This design was run with a modified .lib file in place of the original IHP SG13G2 PDK's. Gate delays, capacitances and power were changed (see the excerpt below), so these are not the results of the original IHP SG13G2. The PDK's .lef, .gds and wire RC files are unchanged.

**src/rtl/ctrl_pkg.sv**
```systemverilog
`default_nettype none
// ============================================================================
// Module   : ctrl_pkg
// Brief    : Shared opcodes, phase encodings, error codes and control word
//            for the VeriRISC control sequencer.
// Revision : 1.0 - initial release
// ============================================================================
package ctrl_pkg;

    localparam logic [2:0] HLT = 3'd0;
    localparam logic [2:0] SKZ = 3'd1;
    localparam logic [2:0] ADD = 3'd2;
    localparam logic [2:0] AND = 3'd3;
    localparam logic [2:0] XOR = 3'd4;
    localparam logic [2:0] LDA = 3'd5;
    localparam logic [2:0] STO = 3'd6;
    localparam logic [2:0] JMP = 3'd7;

    typedef enum logic [2:0] {
        PH_ADDR    = 3'd0,
        PH_FETCH   = 3'd1,
        PH_LOAD    = 3'd2,
        PH_IDLE    = 3'd3,
        PH_OPADDR  = 3'd4,
        PH_OPFETCH = 3'd5,
        PH_ALU     = 3'd6,
        PH_STORE   = 3'd7
    } phase_t;

    localparam logic [1:0] ERR_NONE    = 2'd0;
    localparam logic [1:0] ERR_TIMEOUT = 2'd1;
    localparam logic [1:0] ERR_ILLEGAL = 2'd2;

    typedef enum logic {
        SRC_OPCODE  = 1'b0,
        SRC_TIMEOUT = 1'b1
    } halt_src_t;

    typedef struct packed {
        logic sel;
        logic rd;
        logic ld_ir;
        logic inc_pc;
        logic halt;
        logic ld_ac;
        logic wr;
        logic ld_pc;
        logic data_e;
    } ctrl_t;

endpackage
`default_nettype wire

```
**src/rtl/ctrl_decode.sv**
```systemverilog
`default_nettype none
// ============================================================================
// Module   : ctrl_decode
// Brief    : Combinational decode of phase/opcode/zero/halted into the
//            control word plus the opcode classes the sequencer needs.
// Revision : 1.0 - initial release
// ============================================================================
module ctrl_decode
    import ctrl_pkg::*;
#(
    parameter int OPC_W = 3
) (
    input  phase_t           i_phase,
    input  logic [OPC_W-1:0] i_opcode,
    input  logic             i_zero,
    input  logic             i_halted,
    output ctrl_t            o_ctrl,
    output logic             o_is_hlt,
    output logic             o_is_alu,
    output logic             o_is_sto,
    output logic             o_is_ill
);

    logic       w_ill;
    logic [2:0] w_op;
    logic       w_hlt;
    logic       w_skz;
    logic       w_alu;
    logic       w_sto;
    logic       w_jmp;

    assign w_op = i_opcode[2:0];

    // Any bit above the 3-bit opcode space marks the instruction illegal.
    generate
        if (OPC_W > 3) begin : g_wide_opc
            assign w_ill = |i_opcode[OPC_W-1:3];
        end else begin : g_narrow_opc
            assign w_ill = 1'b0;
        end
    endgenerate

    always_comb begin
        w_hlt = 1'b0;
        w_skz = 1'b0;
        w_alu = 1'b0;
        w_sto = 1'b0;
        w_jmp = 1'b0;
        if (!w_ill) begin
            case (w_op)
                HLT:                w_hlt = 1'b1;
                SKZ:                w_skz = 1'b1;
                ADD, AND, XOR, LDA: w_alu = 1'b1;
                STO:                w_sto = 1'b1;
                JMP:                w_jmp = 1'b1;
                default:            w_hlt = 1'b0;
            endcase
        end
    end

    always_comb begin
        o_ctrl = '0;
        if (i_halted) begin
            o_ctrl.halt = 1'b1;
        end else begin
            case (i_phase)
                PH_ADDR: o_ctrl.sel = 1'b1;
                PH_FETCH: begin
                    o_ctrl.sel = 1'b1;
                    o_ctrl.rd  = 1'b1;
                end
                PH_LOAD, PH_IDLE: begin
                    o_ctrl.sel   = 1'b1;
                    o_ctrl.rd    = 1'b1;
                    o_ctrl.ld_ir = 1'b1;
                end
                PH_OPADDR: begin
                    o_ctrl.inc_pc = 1'b1;
                    o_ctrl.halt   = w_hlt | w_ill;
                end
                PH_OPFETCH: o_ctrl.rd = w_alu;
                PH_ALU: begin
                    o_ctrl.rd     = w_alu;
                    o_ctrl.inc_pc = w_skz & i_zero;
                    o_ctrl.ld_pc  = w_jmp;
                    o_ctrl.data_e = w_sto;
                end
                PH_STORE: begin
                    o_ctrl.rd     = w_alu;
                    o_ctrl.ld_ac  = w_alu;
                    o_ctrl.wr     = w_sto;
                    o_ctrl.ld_pc  = w_jmp;
                    o_ctrl.data_e = w_sto;
                end
                default: o_ctrl = '0;
            endcase
        end
    end

    assign o_is_hlt = w_hlt;
    assign o_is_alu = w_alu;
    assign o_is_sto = w_sto;
    assign o_is_ill = w_ill;

endmodule
`default_nettype wire

```
**src/rtl/ctrl_sequencer.sv**
```systemverilog
`default_nettype none
// ============================================================================
// Module   : ctrl_sequencer
// Brief    : 8-phase VeriRISC sequencer with memory wait-state stalls,
//            sticky halt/resume and timeout / illegal-opcode reporting.
// Revision : 1.0 - initial release
// ============================================================================
module ctrl_sequencer
    import ctrl_pkg::*;
#(
    parameter int OPC_W    = 3,
    parameter int TIMEOUT  = 15,
    parameter bit EN_STALL = 1'b1
) (
    input  logic             clk,
    input  logic             rst,
    input  logic             en,
    input  logic [OPC_W-1:0] opcode,
    input  logic             zero,
    input  logic             mem_rdy,
    input  logic             resume,
    output logic             sel,
    output logic             rd,
    output logic             ld_ir,
    output logic             inc_pc,
    output logic             halt,
    output logic             ld_ac,
    output logic             wr,
    output logic             ld_pc,
    output logic             data_e,
    output logic [2:0]       phase,
    output logic [1:0]       err,
    output logic             halted
);

    localparam int               CNT_W     = $clog2(TIMEOUT + 1);
    localparam logic [CNT_W-1:0] C_CNT_MAX = CNT_W'(TIMEOUT);

    phase_t           r_phase;
    logic             r_halted;
    logic [1:0]       r_err;
    halt_src_t        r_halt_src;
    logic [CNT_W-1:0] r_stall_cnt;

    ctrl_t w_ctrl;
    ctrl_t w_out;
    logic  w_is_hlt;
    logic  w_is_alu;
    logic  w_is_sto;
    logic  w_is_ill;
    logic  w_mem_rdy;
    logic  w_stall_pt;
    logic  w_wait;
    logic  w_timeout;

    ctrl_decode #(
        .OPC_W (OPC_W)
    ) u_decode (
        .i_phase  (r_phase),
        .i_opcode (opcode),
        .i_zero   (zero),
        .i_halted (r_halted),
        .o_ctrl   (w_ctrl),
        .o_is_hlt (w_is_hlt),
        .o_is_alu (w_is_alu),
        .o_is_sto (w_is_sto),
        .o_is_ill (w_is_ill)
    );

    // With stalls disabled the handshake is treated as permanently ready.
    assign w_mem_rdy  = mem_rdy | ~EN_STALL;
    assign w_stall_pt = (r_phase == PH_IDLE) ||
                        ((r_phase == PH_STORE) && (w_is_alu || w_is_sto));
    assign w_wait     = w_stall_pt && !w_mem_rdy;
    assign w_timeout  = w_wait && (r_stall_cnt == C_CNT_MAX);

    always_ff @(posedge clk) begin
        if (rst) begin
            r_phase     <= PH_ADDR;
            r_halted    <= 1'b0;
            r_err       <= ERR_NONE;
            r_halt_src  <= SRC_OPCODE;
            r_stall_cnt <= '0;
        end else if (r_halted) begin
            if (resume) begin
                r_halted    <= 1'b0;
                r_err       <= ERR_NONE;
                r_stall_cnt <= '0;
                // A timeout halt leaves the phase alone so the stall is retried.
                if (r_halt_src == SRC_OPCODE) begin
                    r_phase <= PH_OPFETCH;
                end
            end
        end else if (en) begin
            if ((r_phase == PH_OPADDR) && (w_is_hlt || w_is_ill)) begin
                r_halted   <= 1'b1;
                r_err      <= w_is_ill ? ERR_ILLEGAL : ERR_NONE;
                r_halt_src <= SRC_OPCODE;
            end else if (w_wait) begin
                if (w_timeout) begin
                    r_halted   <= 1'b1;
                    r_err      <= ERR_TIMEOUT;
                    r_halt_src <= SRC_TIMEOUT;
                end else begin
                    r_stall_cnt <= r_stall_cnt + 1'b1;
                end
            end else begin
                r_phase     <= phase_t'(r_phase + 3'd1);
                r_stall_cnt <= '0;
            end
        end
    end

    assign w_out  = rst ? '0 : w_ctrl;
    assign sel    = w_out.sel;
    assign rd     = w_out.rd;
    assign ld_ir  = w_out.ld_ir;
    assign inc_pc = w_out.inc_pc;
    assign halt   = w_out.halt;
    assign ld_ac  = w_out.ld_ac;
    assign wr     = w_out.wr;
    assign ld_pc  = w_out.ld_pc;
    assign data_e = w_out.data_e;
    assign phase  = r_phase;
    assign err    = r_err;
    assign halted = r_halted;

endmodule
`default_nettype wire
```
**config.mk**
```make
export PLATFORM = ihp-sg13g2
export DESIGN_NAME = ctrl_sequencer
export DESIGN_NICKNAME = d
export VERILOG_FILES = /design/src/rtl/ctrl_pkg.sv /design/src/rtl/ctrl_decode.sv /design/src/rtl/ctrl_sequencer.sv
export SDC_FILE = /design/constraint.sdc
export NUM_CORES = 1
export LEC_CHECK = 0
export ABC_AREA = 1
export BUFFER_PORTS_ARGS = -buffer_cell sg13g2_buf_2
export CAP_MARGIN = 30
export CORE_AREA = 20 20 83 86
export DETAILED_ROUTE_END_ITERATION = 8
export DIE_AREA = 0 0 103 106
export GPL_ROUTABILITY_DRIVEN = 0
export LIB_FILES = /design/modified/sg13g2_stdcell_typ_1p20V_25C.lib
export PLACE_DENSITY_LB_ADDON = 0.25
export REMOVE_ABC_BUFFERS = 1
export SLEW_MARGIN = 10
export SYNTH_ARGS = -nofsm -noshare
export SYNTH_HDL_FRONTEND = slang
export SYNTH_SLANG_ARGS = --single-unit
export TNS_END_PERCENT = 1
```
**constraint.sdc**
```tcl
create_clock -name clk -period 1.5 [get_ports clk]
set_clock_uncertainty 0.15 [all_clocks]
set_input_delay 0.225 -clock clk [delete_from_list [all_inputs] [get_ports clk]]
set_output_delay 0.225 -clock clk [all_outputs]
set_load 0.03 [all_outputs]
```
**ihp-sg13g2_excerpts/config.mk**
```make
# Excerpt of ihp-sg13g2/config.mk
# The design's config.mk overrides what is set with ?=.
export DONT_USE_CELLS += \
sg13g2_lgcp_1 \
sg13g2_sighold \
sg13g2_slgcp_1 \
sg13g2_dfrbp_2
export MIN_ROUTING_LAYER    ?= Metal2
export MAX_ROUTING_LAYER    ?= Metal5
```
**ihp-sg13g2_excerpts/tech.lef**
```lef
# Excerpt of ihp-sg13g2/lef/sg13g2_tech.lef
LAYER Metal2
  TYPE ROUTING ;
  DIRECTION VERTICAL ;
  PITCH 0.48 ;
  WIDTH 0.20 ;
END Metal2
LAYER Metal3
  TYPE ROUTING ;
  DIRECTION HORIZONTAL ;
  PITCH 0.42 ;
  WIDTH 0.20 ;
END Metal3
LAYER Metal4
  TYPE ROUTING ;
  DIRECTION VERTICAL ;
  PITCH 0.48 ;
  WIDTH 0.20 ;
END Metal4
LAYER Metal5
  TYPE ROUTING ;
  DIRECTION HORIZONTAL ;
  PITCH 0.42 ;
  WIDTH 0.20 ;
END Metal5
# Excerpt of ihp-sg13g2/lef/sg13g2_stdcell.lef
SITE CoreSite
  CLASS CORE ;
  SIZE 0.48 BY 3.78 ;
END CoreSite
```
**ihp-sg13g2_excerpts/setRC.tcl**
```tcl
# Excerpt of ihp-sg13g2/setRC.tcl
# Resistance in kohm and capacitance in pF, per um of wire. Final timing uses extracted values instead.
set_layer_rc -layer Metal2 -resistance 2.53519E-03 -capacitance 1.69121E-04
set_layer_rc -layer Metal3 -resistance 1.54329E-03 -capacitance 1.82832E-04
set_layer_rc -layer Metal4 -resistance 6.31424E-04 -capacitance 1.66454E-04
set_layer_rc -layer Metal5 -resistance 6.84051E-04 -capacitance 8.57431E-05
set_wire_rc -signal -resistance 2.07259E-03 -capacitance 1.73072E-04
set_wire_rc -clock -resistance 2.48603E-03 -capacitance 1.44812E-04
```
**ihp-sg13g2_excerpts/modified/cells.lib**
```liberty
/* modified .lib (not the original values) */
/* An excerpt, not the whole library; the values are the modified ones that the flow read. Cells:
   for some kinds of gate, the type with the most total area after synthesis (run 1). Some cells of
   the worst setup path after synthesis (run 1) are included. Delay tables are given for some arcs
   of that path, cut to the rows and columns near its slews and loads. Further tables are examples,
   with their first few index points only. Other cells, attributes and tables are omitted. */
/* /design/modified/sg13g2_stdcell_typ_1p20V_25C.lib (modified) */
library (sg13g2_stdcell_typ_1p20V_25C) {
  delay_model : table_lookup;
  capacitive_load_unit (1,pf);
  leakage_power_unit : "1pW";
  time_unit : "1ns";
  voltage_unit : "1V";
  nom_voltage : 1.2;
  power_lut_template (POWER_7x7ds1) {
    variable_1 : input_transition_time;
    variable_2 : total_output_net_capacitance;
  }
  lu_table_template (TIMING_DELAY_7x7ds1) {
    variable_1 : input_net_transition;
    variable_2 : total_output_net_capacitance;
  }
  power_lut_template (passive_POWER_7x1ds1) {
    variable_1 : input_transition_time;
  }
  cell (sg13g2_a21oi_1) {
    area : 9.072;
    cell_leakage_power : 212.927;
    pin (Y) {
      direction : "output";
      function : "!((A1*A2)+B1)";
      timing () {
        related_pin : "A1";
        timing_sense : negative_unate;
        timing_type : combinational;
        cell_rise (TIMING_DELAY_7x7ds1) {
          index_1 ("0.0186, 0.0966");
          index_2 ("0.001, 0.0234, 0.039");
          values ( \
            "0.0290843, 0.110796, 0.166616", \
            "0.0450416, 0.13092, 0.187004" \
          );
        }
      }
      internal_power () {
        related_pin : "B1";
        rise_power (POWER_7x7ds1) {
          index_1 ("0.0186, 0.0966");
          index_2 ("0.001, 0.0234");
          values ( \
            "0.00178587, 0.00214219", \
            "0.00173854, 0.00194401" \
          );
        }
      }
    }
    pin (A1) {
      direction : "input";
      capacitance : 0.00301392;
    }
    pin (A2) {
      direction : "input";
      capacitance : 0.00304949;
    }
    pin (B1) {
      direction : "input";
      capacitance : 0.00287829;
    }
  }
  cell (sg13g2_and2_1) {
    area : 9.072;
    cell_leakage_power : 364.667;
    pin (X) {
      direction : "output";
      function : "(A*B)";
      timing () {
        related_pin : "A";
        timing_sense : positive_unate;
        timing_type : combinational;
        cell_rise (TIMING_DELAY_7x7ds1) {
          index_1 ("0.174, 0.3294, 0.6408, 1.263");
          index_2 ("0.0234, 0.039");
          values ( \
            "0.152156, 0.187238", \
            "0.178374, 0.21326", \
            "0.21603, 0.250832", \
            "0.26953, 0.304671" \
          );
        }
      }
    }
    pin (A) {
      direction : "input";
      capacitance : 0.00233916;
    }
    pin (B) {
      direction : "input";
      capacitance : 0.00233323;
    }
  }
  cell (sg13g2_buf_1) {
    area : 7.2576;
    cell_leakage_power : 137.896;
    pin (X) {
      direction : "output";
      function : "A";
      timing () {
        related_pin : "A";
        timing_sense : positive_unate;
        timing_type : combinational;
        cell_rise (TIMING_DELAY_7x7ds1) {
          index_1 ("0.0186, 0.0966, 0.174");
          index_2 ("0.001, 0.0234, 0.039");
          values ( \
            "0.0472159, 0.109549, 0.150946", \
            "0.0788256, 0.141767, 0.183231", \
            "0.0985986, 0.16224, 0.203626" \
          );
        }
      }
    }
    pin (A) {
      direction : "input";
      capacitance : 0.00199178;
    }
  }
  cell (sg13g2_dfrbpq_1) {
    area : 48.9888;
    cell_leakage_power : 929.139;
    pin (Q) {
      direction : "output";
      function : "IQ";
      timing () {
        related_pin : "CLK";
        timing_sense : non_unate;
        timing_type : rising_edge;
        cell_fall (TIMING_DELAY_7x7ds1) {
          index_1 ("0.0186, 0.0966, 0.174");
          index_2 ("0.0234, 0.039, 0.0648, 0.108");
          values ( \
            "0.186115, 0.216921, 0.267765, 0.352843", \
            "0.219699, 0.250627, 0.301444, 0.386388", \
            "0.242175, 0.273069, 0.32387, 0.408812" \
          );
        }
      }
    }
    pin (CLK) {
      direction : "input";
      capacitance : 0.00207726;
      internal_power () {
        rise_power (passive_POWER_7x1ds1) {
          index_1 ("0.0186, 0.0966");
          values ( \
            "0.0102735, 0.00991427" \
          );
        }
      }
    }
    pin (D) {
      direction : "input";
      capacitance : 0.00106471;
    }
    pin (RESET_B) {
      direction : "input";
      capacitance : 0.00381499;
    }
    ff (IQ,IQN) {
      clear : "RESET_B'";
      clocked_on : "CLK";
      next_state : "D";
    }
  }
  cell (sg13g2_inv_1) {
    area : 5.4432;
    cell_leakage_power : 80.0141;
    pin (Y) {
      direction : "output";
      function : "!(A)";
      timing () {
        related_pin : "A";
        timing_sense : negative_unate;
        timing_type : combinational;
        cell_fall (TIMING_DELAY_7x7ds1) {
          index_1 ("0.0186, 0.0966");
          index_2 ("0.001, 0.0234");
          values ( \
            "0.020878, 0.0757556", \
            "0.0416684, 0.123743" \
          );
        }
      }
    }
    pin (A) {
      direction : "input";
      capacitance : 0.00194987;
    }
  }
  cell (sg13g2_nand2_1) {
    area : 7.2576;
    cell_leakage_power : 129.181;
    pin (Y) {
      direction : "output";
      function : "!(A*B)";
      timing () {
        related_pin : "A";
        timing_sense : negative_unate;
        timing_type : combinational;
        cell_rise (TIMING_DELAY_7x7ds1) {
          index_1 ("0.0186, 0.0966");
          index_2 ("0.001, 0.0234, 0.039");
          values ( \
            "0.0238539, 0.0912033, 0.136601", \
            "0.0458909, 0.135989, 0.183006" \
          );
        }
      }
    }
    pin (A) {
      direction : "input";
      capacitance : 0.00190471;
    }
    pin (B) {
      direction : "input";
      capacitance : 0.00196556;
    }
  }
  cell (sg13g2_nor2_1) {
    area : 7.2576;
    cell_leakage_power : 152.579;
    pin (Y) {
      direction : "output";
      function : "!(A+B)";
      timing () {
        related_pin : "A";
        timing_sense : negative_unate;
        timing_type : combinational;
        cell_rise (TIMING_DELAY_7x7ds1) {
          index_1 ("0.0966, 0.174, 0.3294");
          index_2 ("0.001, 0.0234");
          values ( \
            "0.0656106, 0.20404", \
            "0.078468, 0.231196", \
            "0.0942048, 0.278964" \
          );
        }
      }
      internal_power () {
        related_pin : "B";
        rise_power (POWER_7x7ds1) {
          index_1 ("0.0186, 0.0966, 0.174");
          index_2 ("0.001, 0.0234");
          values ( \
            "0.00229732, 0.00272701", \
            "0.00221153, 0.00246651", \
            "0.00237001, 0.00244376" \
          );
        }
      }
    }
    pin (A) {
      direction : "input";
      capacitance : 0.00264539;
    }
    pin (B) {
      direction : "input";
      capacitance : 0.00253958;
    }
  }
  cell (sg13g2_nor3_1) {
    area : 9.072;
    pin (Y) {
      direction : "output";
      function : "!(A+B+C)";
      timing () {
        related_pin : "A";
        timing_sense : negative_unate;
        timing_type : combinational;
        cell_rise (TIMING_DELAY_7x7ds1) {
          index_1 ("0.0186, 0.0966");
          index_2 ("0.0234, 0.039");
          values ( \
            "0.275602, 0.412142", \
            "0.302984, 0.439952" \
          );
        }
      }
    }
    pin (A) {
      direction : "input";
      capacitance : 0.00261955;
    }
    pin (B) {
      direction : "input";
      capacitance : 0.00262937;
    }
    pin (C) {
      direction : "input";
      capacitance : 0.00252192;
    }
  }
  cell (sg13g2_o21ai_1) {
    area : 9.072;
    cell_leakage_power : 181.095;
    pin (Y) {
      direction : "output";
      function : "!((A1+A2)*B1)";
      timing () {
        related_pin : "A1";
        timing_sense : negative_unate;
        timing_type : combinational;
        cell_rise (TIMING_DELAY_7x7ds1) {
          index_1 ("0.0186, 0.0966");
          index_2 ("0.001, 0.0234");
          values ( \
            "0.0668415, 0.223627", \
            "0.0953483, 0.256032" \
          );
        }
      }
    }
    pin (A1) {
      direction : "input";
      capacitance : 0.00273096;
    }
    pin (A2) {
      direction : "input";
      capacitance : 0.00270589;
    }
    pin (B1) {
      direction : "input";
      capacitance : 0.0025998;
    }
  }
  cell (sg13g2_tiehi) {
    area : 7.2576;
    cell_leakage_power : 105.1;
    pin (L_HI) {
      direction : "output";
      function : "1";
    }
  }
  cell (sg13g2_xor2_1) {
    area : 14.5152;
    cell_leakage_power : 284.618;
    pin (X) {
      direction : "output";
      function : "(A^B)";
      timing () {
        related_pin : "A";
        timing_sense : non_unate;
        timing_type : combinational;
        cell_rise (TIMING_DELAY_7x7ds1) {
          index_1 ("0.0186, 0.0966, 0.174");
          index_2 ("0.001, 0.0234");
          values ( \
            "0.0369975, 0.12012", \
            "0.0550239, 0.140973", \
            "0.0660555, 0.158527" \
          );
        }
      }
    }
    pin (A) {
      direction : "input";
      capacitance : 0.00413659;
    }
    pin (B) {
      direction : "input";
      capacitance : 0.00369764;
    }
  }
}
```
(results with the modified .lib)
; The excerpt's cells in the synthesized netlist (run 1)
[synth_cells_by_type]
columns = lib_cell, count, total_area_um2
row1 = dfrbpq_1, 10, 489.9
row2 = a21oi_1, 15, 136.1
row3 = nor2_1, 18, 130.6
row4 = nand2_1, 12, 87.1
row5 = nor3_1, 7, 63.5
row6 = inv_1, 7, 38.1
row7 = xor2_1, 2, 29.0
row8 = and2_1, 2, 18.1
row9 = buf_1, 2, 14.5
row10 = o21ai_1, 1, 9.1
row11 = tiehi, 1, 7.3
row12 = other types (14), 33, 382.8
row13 = all cells, 110, 1406.2

; Worst setup path after synthesis (run 1), arc by arc
; OpenSTA, ideal clock, no wires.
[synth_path_start]
path_type = register -> output
launch_clock_arrival_ns = 0.0000
[synth_path_arcs]
columns = lib_cell, pins, edge_in_out, input_transition_ns, fanout, load_cap_pF, arc_delay_ns
row1 = dfrbpq_1, CLK -> Q, rise -> fall, 0.0000, 5, 0.0418, 0.2144
row2 = nor2_1, A -> Y, fall -> rise, 0.1187, 2, 0.0044, 0.0906
row3 = inv_1, A -> Y, rise -> fall, 0.0649, 6, 0.0155, 0.0793
row4 = nor3_1, A -> Y, fall -> rise, 0.0638, 2, 0.0323, 0.3699
row5 = and2_1, A -> X, rise -> rise, 0.4314, 1, 0.0300, 0.2054
[synth_path_end]
arrival_time_ns = 0.9596
required_time_ns = 1.1250
slack_ns = 0.1654

(results with the modified .lib)
==> run metrics, run 1 <==
Cells after Synth=110; CTS Hold Bufs=0; post-synthesis sequential area ratio=34.8%; share of layout cells above drive strength 1=34.3%; CP cell instances=nor2_1 > inv_1 > nor3_1 > and2_1 > buf_2; crit share post-route=84.1%; Slew Viols, Final=0; vias in the first global route=750; CTS tree=built; XOR/XNOR Fraction of Synth Area=2.06%; worst hold start=rst; # port buffers=22; PD cells=307 nW/um^2; Taps Inserted=0; Crit path required time=1.12 ns; CTS Buf Count=3; clk slew on worst S/H paths=0.05 ns; drt wl/cell=19.0 um; Hold Path Depth=2; Total Nets Final=154; Die Y=106 um; wirelength, routed=approximately 2700 um; DR pass1 iterations=4; DR vias/cell=5.23; via count=748; Reg-to-Reg End=r_stall_cnt[1]; Final Hold Fails=0; Crit path largest cell delay=0.20 ns; Critical Path End Type=primary output; top cell type's share of synthesized area=34.8%; Post-DP HPWL=around 2300 um; Seq cells post-synth=10; RSZ-0062 raised after global routing=no; compound-cell area share of the yosys netlist=13.4%; Tot Pwr=just over 500 uW; Least-Margin Pin Slew=0.143 ns; CP startpoint kind=flip-flop; Sink Count=10; arrival time worst endpoint=0.89 ns; clock root cell=buf_2; Routed Antenna Nets=0; R2R cell count=8; DP Worst Slack=0.273 ns; Tmin final=1.26 ns; post-synthesis simple-gate area fraction=39.0%; setup bufs post-CTS=0; Hold EP=r_stall_cnt[3]; Final setup viols=0; max-fanout violation count=0; depth of the CTS H-tree=1; setup TNS=0 ns; worst reg2reg setup slack=0.46 ns; FMAX=approximately 800 MHz; worst setup path class=flip-flop to primary output; Slowest-stage cell, CP=dfrbpq_1; Post-synth top cells=nor2_1 (18), a21oi_1 (15), nand2_1 (12), dfrbpq_1 (10); Layout area overhead=19.7%; Post-Syn Area=1410 um^2; initial core utilization=37.3%; Die ar.=between 10000 and 15000 um^2; R2R Path Start=phase[0]; Inserted Diodes=0; Inst Count DP=140; ranking of synthesized cells by area=dfrbpq_1 (35%), a21oi_1 (9.7%), nor2_1 (9.3%); worst vdd ir=1.15 mV; Worst slew margin=94.3%; Leak=~240 nW; Worst-Skew Late Latency=roughly 0.14 ns; antenna violations before repair=0; crit-path max FO=6; global-route wire length before repair=4310 um; mux cell area share after synthesis=0%; GR Overflow Total=0; Post-synth top flop=dfrbpq_1; most frequent cell after synthesis=nor2_1; Syn Area/Cell=12.8 um^2; die width=103 um; largest net degree at the start of global routing=9; # IOs=24; largest family of logic cells by synthesized area=simple AND/OR/NAND/NOR gates; # resized after CTS=0; Post-route DRC=0; Max Cap Viol=0; Synth area leader=dfrbpq_1; Final Worst Setup Slack=about 0.24 ns; DR iter-0 viols=45; status=complete, no violations; dpl cell area=1660 um^2; Tot GR Track Use=3.57%; final instance area=1680 um^2; Core Box Area=3770 um^2; num rows=16; Non-Filler Instances=143; Syn. warnings=1; Hold WC Path Type=primary input to flip-flop; Netlist cell types=25; clock buffer depth=2
## layer usage
metal | track usage (%) | routed length, um
Metal5 | 0 | 0
Metal4 | 0 | 43
Metal3 | 5.96 | 1320
Metal2 | 8.74 | 1360
## cell usage in the layout (no fill, tap or decap)
cell type  count
nor2_2         4
nor3_2         4
nand2b_1       1
tiehi         10
dfrbpq_1      10
inv_8          1
a21oi_1       15
nand2_1       12
inv_1          7
nor2b_2        2
buf_1          2
and2_1         2
a21oi_2        3
xor2_1         2
nor2_1        18
inv_4          2
nand2_2        3
nor3_1         7
tielo          1
buf_2         25
and3_1         1
nand2b_2       1
inv_2          4
o21ai_1        1
nand3_1        5
## registers in the layout, indices dropped and copies added, names as in the netlist
name,count
r_stall_cnt,4
phase,3
err,1
halted,1
r_halt_src,1
## worst max-delay path: cells and delay by family (launching register included)
kind	cells	cell delay [ns]
buf+inv	2	0.21
flops	1	0.20
simple gates	3	0.33
## cells by family (layout without fill, tap and decap cells)
group / Yosys count / count (layout)
compound gates: 19 / 19
simple gates: 60 / 60
xor+xnor: 2 / 2
other cells: 2 / 11
flops: 10 / 10
buf+inv: 17 / 41
## through the flow
step / hold slack, ns / util (%)
detailed placement: 0.0841 / 43.9
finish: 0.0693 / 44.6
global placement: 0.0804 / 43.9
global route: 0.0645 / 44.6
floorplan: 0.0774 / -
CTS: 0.0691 / 44.6
## final cells by class
type | instances | area [um^2]
Clock buffer | 3 | 27.2
Fill cell | 254 | 2090
Inverter | 14 | 107
Multi-Input combinational cell | 81 | 766
Sequential cell | 10 | 490
Tie cell | 11 | 79.8
Timing Repair Buffer | 24 | 214
## how the worst max path moves through the flow
stage / start / slack [ns] / endpoint / depth (start not counted)
after floorplan: halted / 0.17 / wr / 4
after global placement: opcode[2] / 0.30 / halt / 7
after detailed placement: rst / 0.27 / wr / 6
after CTS: halted / 0.23 / wr / 5
after global routing: halted / 0.16 / wr / 5
final: halted / 0.24 / wr / 5
## where the power goes
group | total (mW) | internal [mW] | switching, mW
clock | 0.0859 | 0.0407 | 0.0449
combinational | 0.0823 | 0.0317 | 0.0505
sequential | 0.349 | 0.342 | 0.00738
No activity file was read; power rests on OpenSTA's default activity.
==> run 2: changes to the inputs <==
--- a/config.mk
+++ b/config.mk
@@ -5,7 +5,7 @@
 export SDC_FILE = /design/constraint.sdc
 export NUM_CORES = 1
 export LEC_CHECK = 0
-export ABC_AREA = 1
+export ABC_AREA = 0
 export BUFFER_PORTS_ARGS = -buffer_cell sg13g2_buf_2
 export CAP_MARGIN = 30
 export CORE_AREA = 20 20 83 86
==> constraint.sdc (replaced) <==
create_clock -name clk -period 1.25 [get_ports clk]
set_clock_uncertainty 0.15 [all_clocks]
set_input_delay 0.1875 -clock clk [delete_from_list [all_inputs] [get_ports clk]]
set_output_delay 0.1875 -clock clk [all_outputs]
set_load 0.03 [all_outputs]
(results with the modified .lib)
==> run metrics, run 2 <==
Routed Antenna Nets=0 (unchanged); PD cells=357 nW/um^2 (was 307 nW/um^2); most common cell after layout, fill and taps aside=buf_2 (unchanged); largest register by flop count=r_stall_cnt (unchanged); # port buffers=22 (unchanged); Die ar.=10900 um^2 (unchanged); # IOs=24 (unchanged); global-route wire length before repair=4560 um (was 4310 um); Slew Viols, Final=0 (unchanged); P_sw=106 uW (was 103 uW); worst vdd ir=2.77 mV (was 1.15 mV); clk slew on worst S/H paths=0.05 ns (about the same); Taps Inserted=0 (unchanged); worst setup path class=flip-flop to primary output (unchanged); post-synthesis sequential area ratio=36.4% (was 34.8%); Sink Count=10 (unchanged); drt wl/cell=21.2 um (was 19.0 um); num rows=16 (unchanged); Post-synth top cells=dfrbpq_1 (10), a21oi_1 (9), and2_1 (8), o21ai_1 (8) (was nor2_1 (18), a21oi_1 (15), nand2_1 (12), dfrbpq_1 (10)); Final Hold Fails=0 (unchanged); initial core utilization=35.6% (was 37.3%); die width=103 um (unchanged); Worst-Skew Late Latency=0.14 ns (about the same); Post-Syn Area=1340 um^2 (was 1410 um^2); share of layout cells above drive strength 1=25.0% (was 34.3%); critical path startpoint=phase[1] (was halted); top cell type's share of synthesized area=36.4% (was 34.8%); Seq cells post-synth=10 (unchanged); Inserted Diodes=0 (unchanged); Post-route DRC=0 (unchanged); Hold WC Path Type=primary input to flip-flop (unchanged); Post-DP HPWL=2390 um (was 2300 um); clock buffer depth=2 (unchanged); largest net degree at the start of global routing=9 (unchanged); Critical Path End Type=primary output (unchanged); crit share post-route=95.7%; max-fanout violation count=0 (unchanged); CTS Buf Count=3 (unchanged); Post-synth top flop=dfrbpq_1 (unchanged); Tmin final=1.20 ns; wirelength, routed=2890 um (was 2720 um); Tot Pwr=595 uW (was 517 uW); clock root cell=buf_2 (unchanged); Int Power=489 uW (was 414 uW); status=complete, no violations (unchanged); CTS tree=built (unchanged); Largest register FFs=4 (unchanged); Hold Slack=0.0377 ns (was 0.0693 ns); Netlist cell types=28 (was 25); Leak=245 nW (was 240 nW); Filler cells=250 (was 254); depth of the CTS H-tree=1 (unchanged); worst hold start=rst (unchanged); crit-path max FO=6 (unchanged); ranking of synthesized cells by area=dfrbpq_1 (36%), a21oi_1 (6.1%), and2_1 (5.4%) (was dfrbpq_1 (35%), a21oi_1 (9.7%), nor2_1 (9.3%)); GR Overflow Total=0 (unchanged); FMAX=about 840 MHz; most frequent cell after synthesis=dfrbpq_1 (was nor2_1); Final setup viols=0 (unchanged); Cells after Synth=96 (was 110); DR vias/cell=5.56 (was 5.23); Max Cap Viol=0 (unchanged); final core utilization=44.2% (was 44.6%); Worst slew margin=91.8% (was 94.3%); antenna violations before repair=0 (unchanged); Crit path required time=0.91 ns (was 1.12 ns); Total Nets Final=147 (was 154); arrival time worst endpoint=0.86 ns (was 0.89 ns); R2R Path Start=phase[0] (unchanged); Combinational Power Share=13.2% (was 15.9%); DR iter-0 viols=48 (was 45); Synth area leader=dfrbpq_1 (unchanged); clock power share=17.7% (was 16.6%); setup TNS=0 ns (unchanged); Least-Margin Pin Slew=0.205 ns (was 0.143 ns); Tot GR Track Use=3.81% (was 3.57%); via count=756 (was 748); Seq pwr share=69.1% (was 67.5%); Syn Area/Cell=14.0 um^2 (was 12.8 um^2); switching part of the total=17.8% (was 19.9%); commonest cells after routing, fill and taps aside=buf_2 (25), tiehi (10), buf_1 (10) (was buf_2 (25), nor2_1 (18), a21oi_1 (15)); Die Y=106 um (unchanged); CP startpoint kind=flip-flop (unchanged); vias in the first global route=748 (was 750); RSZ-0062 raised after global routing=yes (was no); DR pass1 iterations=4 (unchanged); Core Box Area=3770 um^2 (unchanged); Syn. warnings=1 (unchanged); Layout area overhead=24.0% (was 19.7%)
-- run 2: cell types whose count changed after synthesis, sizes merged, moves of 3 or more --
cell and change:
inv -11, nor3 -4, mux2 +3, a21o +3
a21oi -9, and2 +6, nand2 -9, o21ai +7
nor2b +4, nor2 -15
-- run 2: worst paths after layout --
check	slack, ns	to	cells after the start
worst min register to register	0.08	r_halt_src	2
worst min-delay path	0.04	phase[2]	2
worst max-delay path	0.05	halt	5
worst max register to register	0.14	halted	6
-- run 2: metal layers --
layer	routed length, um	vias to the layer above	GRT usage [%]
Metal5	0	-	0
Metal4	49	0	0
Metal3	1110	18	5.40
Metal2	1730	330	10.7
Metal1	-	408	-
-- run 2: metrics by stage --
step                setup WS [ns]  cells  instance area [um^2]
global route              -0.0161    136                  1670
global placement            0.116    131                  1610
floorplan                  -0.149    101                  1350
finish                     0.0538    136                  1670
detailed placement         0.0987    131                  1610
CTS                        0.0152    134                  1630
-- run 2: critical path, stage by stage (launching register included) --
cell and delay, ns:
dfrbpq_2 0.18, nor4_2 0.19, and2_2 0.13, nor2_1 0.04, nor2_1 0.06, buf_2 0.11
-- run 2: cell families (layout without fill, tap and decap cells) --
| group | after synthesis | after routing | share of synthesized area [%] |
|---|---|---|---|
| multiplexers | 3 | 3 | 4.18 |
| other | 2 | 11 | 1.08 |
| buffers and inverters | 7 | 38 | 5.80 |
| AO/OA/AOI/OAI | 21 | 21 | 15.4 |
| AND/OR/NAND/NOR | 52 | 52 | 36.0 |
| flip-flops | 10 | 10 | 36.4 |
| XOR/XNOR | 1 | 1 | 1.08 |
-- run 2: layout make-up --
| type | instances | area, um^2 | share of cell area [%] |
|---|---|---|---|
| Multi-Input combinational cell | 77 | 778 | 46.7 |
| Sequential cell | 10 | 494 | 29.6 |
| Timing Repair Buffer | 32 | 272 | 16.3 |
| Tie cell | 11 | 79.8 | 4.79 |
| Clock buffer | 3 | 27.2 | 1.63 |
| Inverter | 3 | 16.3 | 0.979 |
-- run 2: power by group through the flow --
stage	sequential, mW	clock, mW	combinational (mW)
6_report	0.411	0.105	0.0785
5_1_grt	0.410	0.123	0.0874
4_1_cts	0.410	0.111	0.0751
3_5_place_dp	0.416	0	0.0749
3_3_place_gp	0.416	0	0.0745
2_1_floorplan	0.420	0	0.0374
-- run 2: what timing repair did --
item	CTS	global route
hold buffers	0	0
setup endpoints to repair	0	4
resized for setup	0	6
endpoints found under the hold margin	0	0
setup buffers	0	2
==> run 3: changes to the inputs <==
--- a/config.mk
+++ b/config.mk
@@ -14,6 +14,7 @@
 export GPL_ROUTABILITY_DRIVEN = 0
 export LIB_FILES = /design/modified/sg13g2_stdcell_typ_1p20V_25C.lib
 export PLACE_DENSITY_LB_ADDON = 0.25
+export RECOVER_POWER = 50
 export REMOVE_ABC_BUFFERS = 1
 export SLEW_MARGIN = 10
 export SYNTH_ARGS = -nofsm -noshare
(results with the modified .lib)
==> run metrics, run 3 (synthesized netlist as in run 2, its figures left out) <==
Critical Path End=halt (unchanged); via count=756 (unchanged); CTS Buf Count=3 (unchanged); clock power share=17.7% (about the same); wirelength, routed=2890 um (about the same); P_sw=105 uW (was 106 uW); largest net degree at the start of global routing=9 (unchanged); Crit path required time=0.91 ns (about the same); R2R cell count=6 (unchanged); Least-Margin Pin Slew=0.206 ns (was 0.205 ns); Core Box Area=3770 um^2 (unchanged); Inserted Diodes=0 (unchanged); Inst Count DP=131 (unchanged); PD cells=357 nW/um^2 (about the same); final core utilization=43.9% (was 44.2%); GR Overflow Total=0 (unchanged); Reg-to-Reg End=halted (unchanged); R2R Path Start=phase[0] (unchanged); Layout area overhead=23.3% (was 24.0%); worst setup path class=flip-flop to primary output (unchanged); Routed Antenna Nets=0 (unchanged); Slew Viols, Final=0 (unchanged); # IOs=24 (unchanged); Final setup viols=0 (unchanged); DR vias/cell=5.56 (unchanged); vias in the first global route=748 (unchanged); Die Y=106 um (unchanged); # port buffers=22 (unchanged); worst vdd ir=2.74 mV (was 2.77 mV); initial core utilization=35.6% (unchanged); Multi-input gate area=778 um^2 (unchanged); FMAX=837 MHz (was 836 MHz); CP startpoint kind=flip-flop (unchanged); Taps Inserted=0 (unchanged); switching part of the total=17.8% (about the same); depth of the CTS H-tree=1 (unchanged); crit share post-route=95.6% (was 95.7%); share of layout cells above drive strength 1=21.3% (was 25.0%); FF+latch area=494 um^2 (unchanged); Filler cells=252 (was 250); antenna violations before repair=0 (unchanged); Die ar.=10900 um^2 (unchanged); CTS tree=built (unchanged); clock root cell=buf_2 (unchanged); crit-path max FO=6 (unchanged); Total Nets Final=147 (unchanged); Worst-Skew Late Latency=0.14 ns (about the same); global-route wire length before repair=4560 um (unchanged); Combinational Power Share=13.0% (was 13.2%); critical path startpoint=phase[1] (unchanged); drt wl/cell=21.2 um (about the same); Tmin final=1.20 ns (about the same); Max Cap Viol=0 (unchanged); Largest register FFs=4 (unchanged); clk slew on worst S/H paths=0.05 ns (about the same); status=complete, no violations (unchanged); worst reg2reg setup slack=0.14 ns (about the same); Worst slew margin=91.8% (about the same); arrival time worst endpoint=0.86 ns (about the same); RSZ-0062 raised after global routing=yes (unchanged); Hold WC Path Type=primary input to flip-flop (unchanged); DR pass1 iterations=4 (unchanged); largest register by flop count=r_stall_cnt (unchanged); Tot GR Track Use=3.81% (unchanged); Seq pwr share=69.3% (was 69.1%); Final Hold Fails=0 (unchanged); Leak=245 nW (about the same); clock buffer depth=2 (unchanged); DR iter-0 viols=45 (was 48); Sink Count=10 (unchanged); commonest cells after routing, fill and taps aside=buf_2 (20), buf_1 (15), tiehi (10) (was buf_2 (25), tiehi (10), buf_1 (10)); max-fanout violation count=0 (unchanged); num rows=16 (unchanged); Critical Path End Type=primary output (unchanged); most common cell after layout, fill and taps aside=buf_2 (unchanged); Post-route DRC=0 (unchanged); Non-Filler Instances=136 (unchanged); CTS Hold Bufs=0 (unchanged); die width=103 um (unchanged); Int Power=487 uW (was 489 uW); Post-DP HPWL=2390 um (unchanged)
==> run 3: repair_timing <==
action	4_1_cts	5_1_grt
setup endpoints to repair	0	4
endpoints found under the hold margin	0	0
gates resized for setup	0	6
setup buffers	0	2
==> run 3: area by class of cell <==
| cell class | instances | area share [%] |
|---|---|---|
| tie | 11 | 4.81 |
| timing repair buffer | 32 | 15.9 |
| multi-input combinational | 77 | 46.9 |
| sequential | 10 | 29.8 |
| inverter | 3 | 0.985 |
| clock buffer | 3 | 1.64 |
==> run 3: metrics by stage <==
stage / hold slack, ns / power [mW] / setup TNS (ns) / cell area [um^2] / setup slack [ns]
2_1_floorplan: 0.0645 / 0.458 / -0.149 / 1350 / -0.149
3_3_place_gp: 0.0787 / 0.490 / 0 / 1610 / 0.116
3_5_place_dp: 0.0767 / 0.491 / 0 / 1610 / 0.0987
4_1_cts: 0.0304 / 0.596 / 0 / 1630 / 0.0152
5_1_grt: 0.0298 / 0.619 / -0.0200 / 1660 / -0.0161
6_report: 0.0383 / 0.593 / 0 / 1660 / 0.0550
==> run 3: how the worst min path moves through the flow <==
stage | startpoint | to | slack (ns) | cells after the start
6_report | rst | phase[2] | 0.04 | 2
5_1_grt | rst | phase[2] | 0.03 | 2
4_1_cts | rst | phase[2] | 0.03 | 2
3_5_place_dp | r_halt_src | r_halt_src | 0.08 | 2
3_3_place_gp | r_halt_src | r_halt_src | 0.08 | 2
2_1_floorplan | r_halt_src | r_halt_src | 0.06 | 2
==> run 3: power groups by stage <==
| stage | clock [mW] | combinational [mW] | sequential [mW] |
|---|---|---|---|
| after floorplan | 0 | 0.0374 | 0.420 |
| after global placement | 0 | 0.0745 | 0.416 |
| after detailed placement | 0 | 0.0749 | 0.416 |
| after CTS | 0.111 | 0.0751 | 0.410 |
| after global routing | 0.123 | 0.0861 | 0.410 |
| final | 0.105 | 0.0770 | 0.411 |
==> run 3: worst max-delay path, cell delays in order (launching register included) <==
cell and delay, ns:
dfrbpq_2 0.18, nor4_2 0.19, and2_2 0.13, nor2_1 0.04, nor2_1 0.06, buf_2 0.11
==> run 3: routing by layer <==
| metal | GRT usage [%] | routed length [um] | vias up |
|---|---|---|---|
| Metal1 | - | - | 409 |
| Metal2 | 10.7 | 1730 | 329 |
| Metal3 | 5.40 | 1110 | 18 |
| Metal4 | 0 | 46 | 0 |
| Metal5 | 0 | 0 | - |
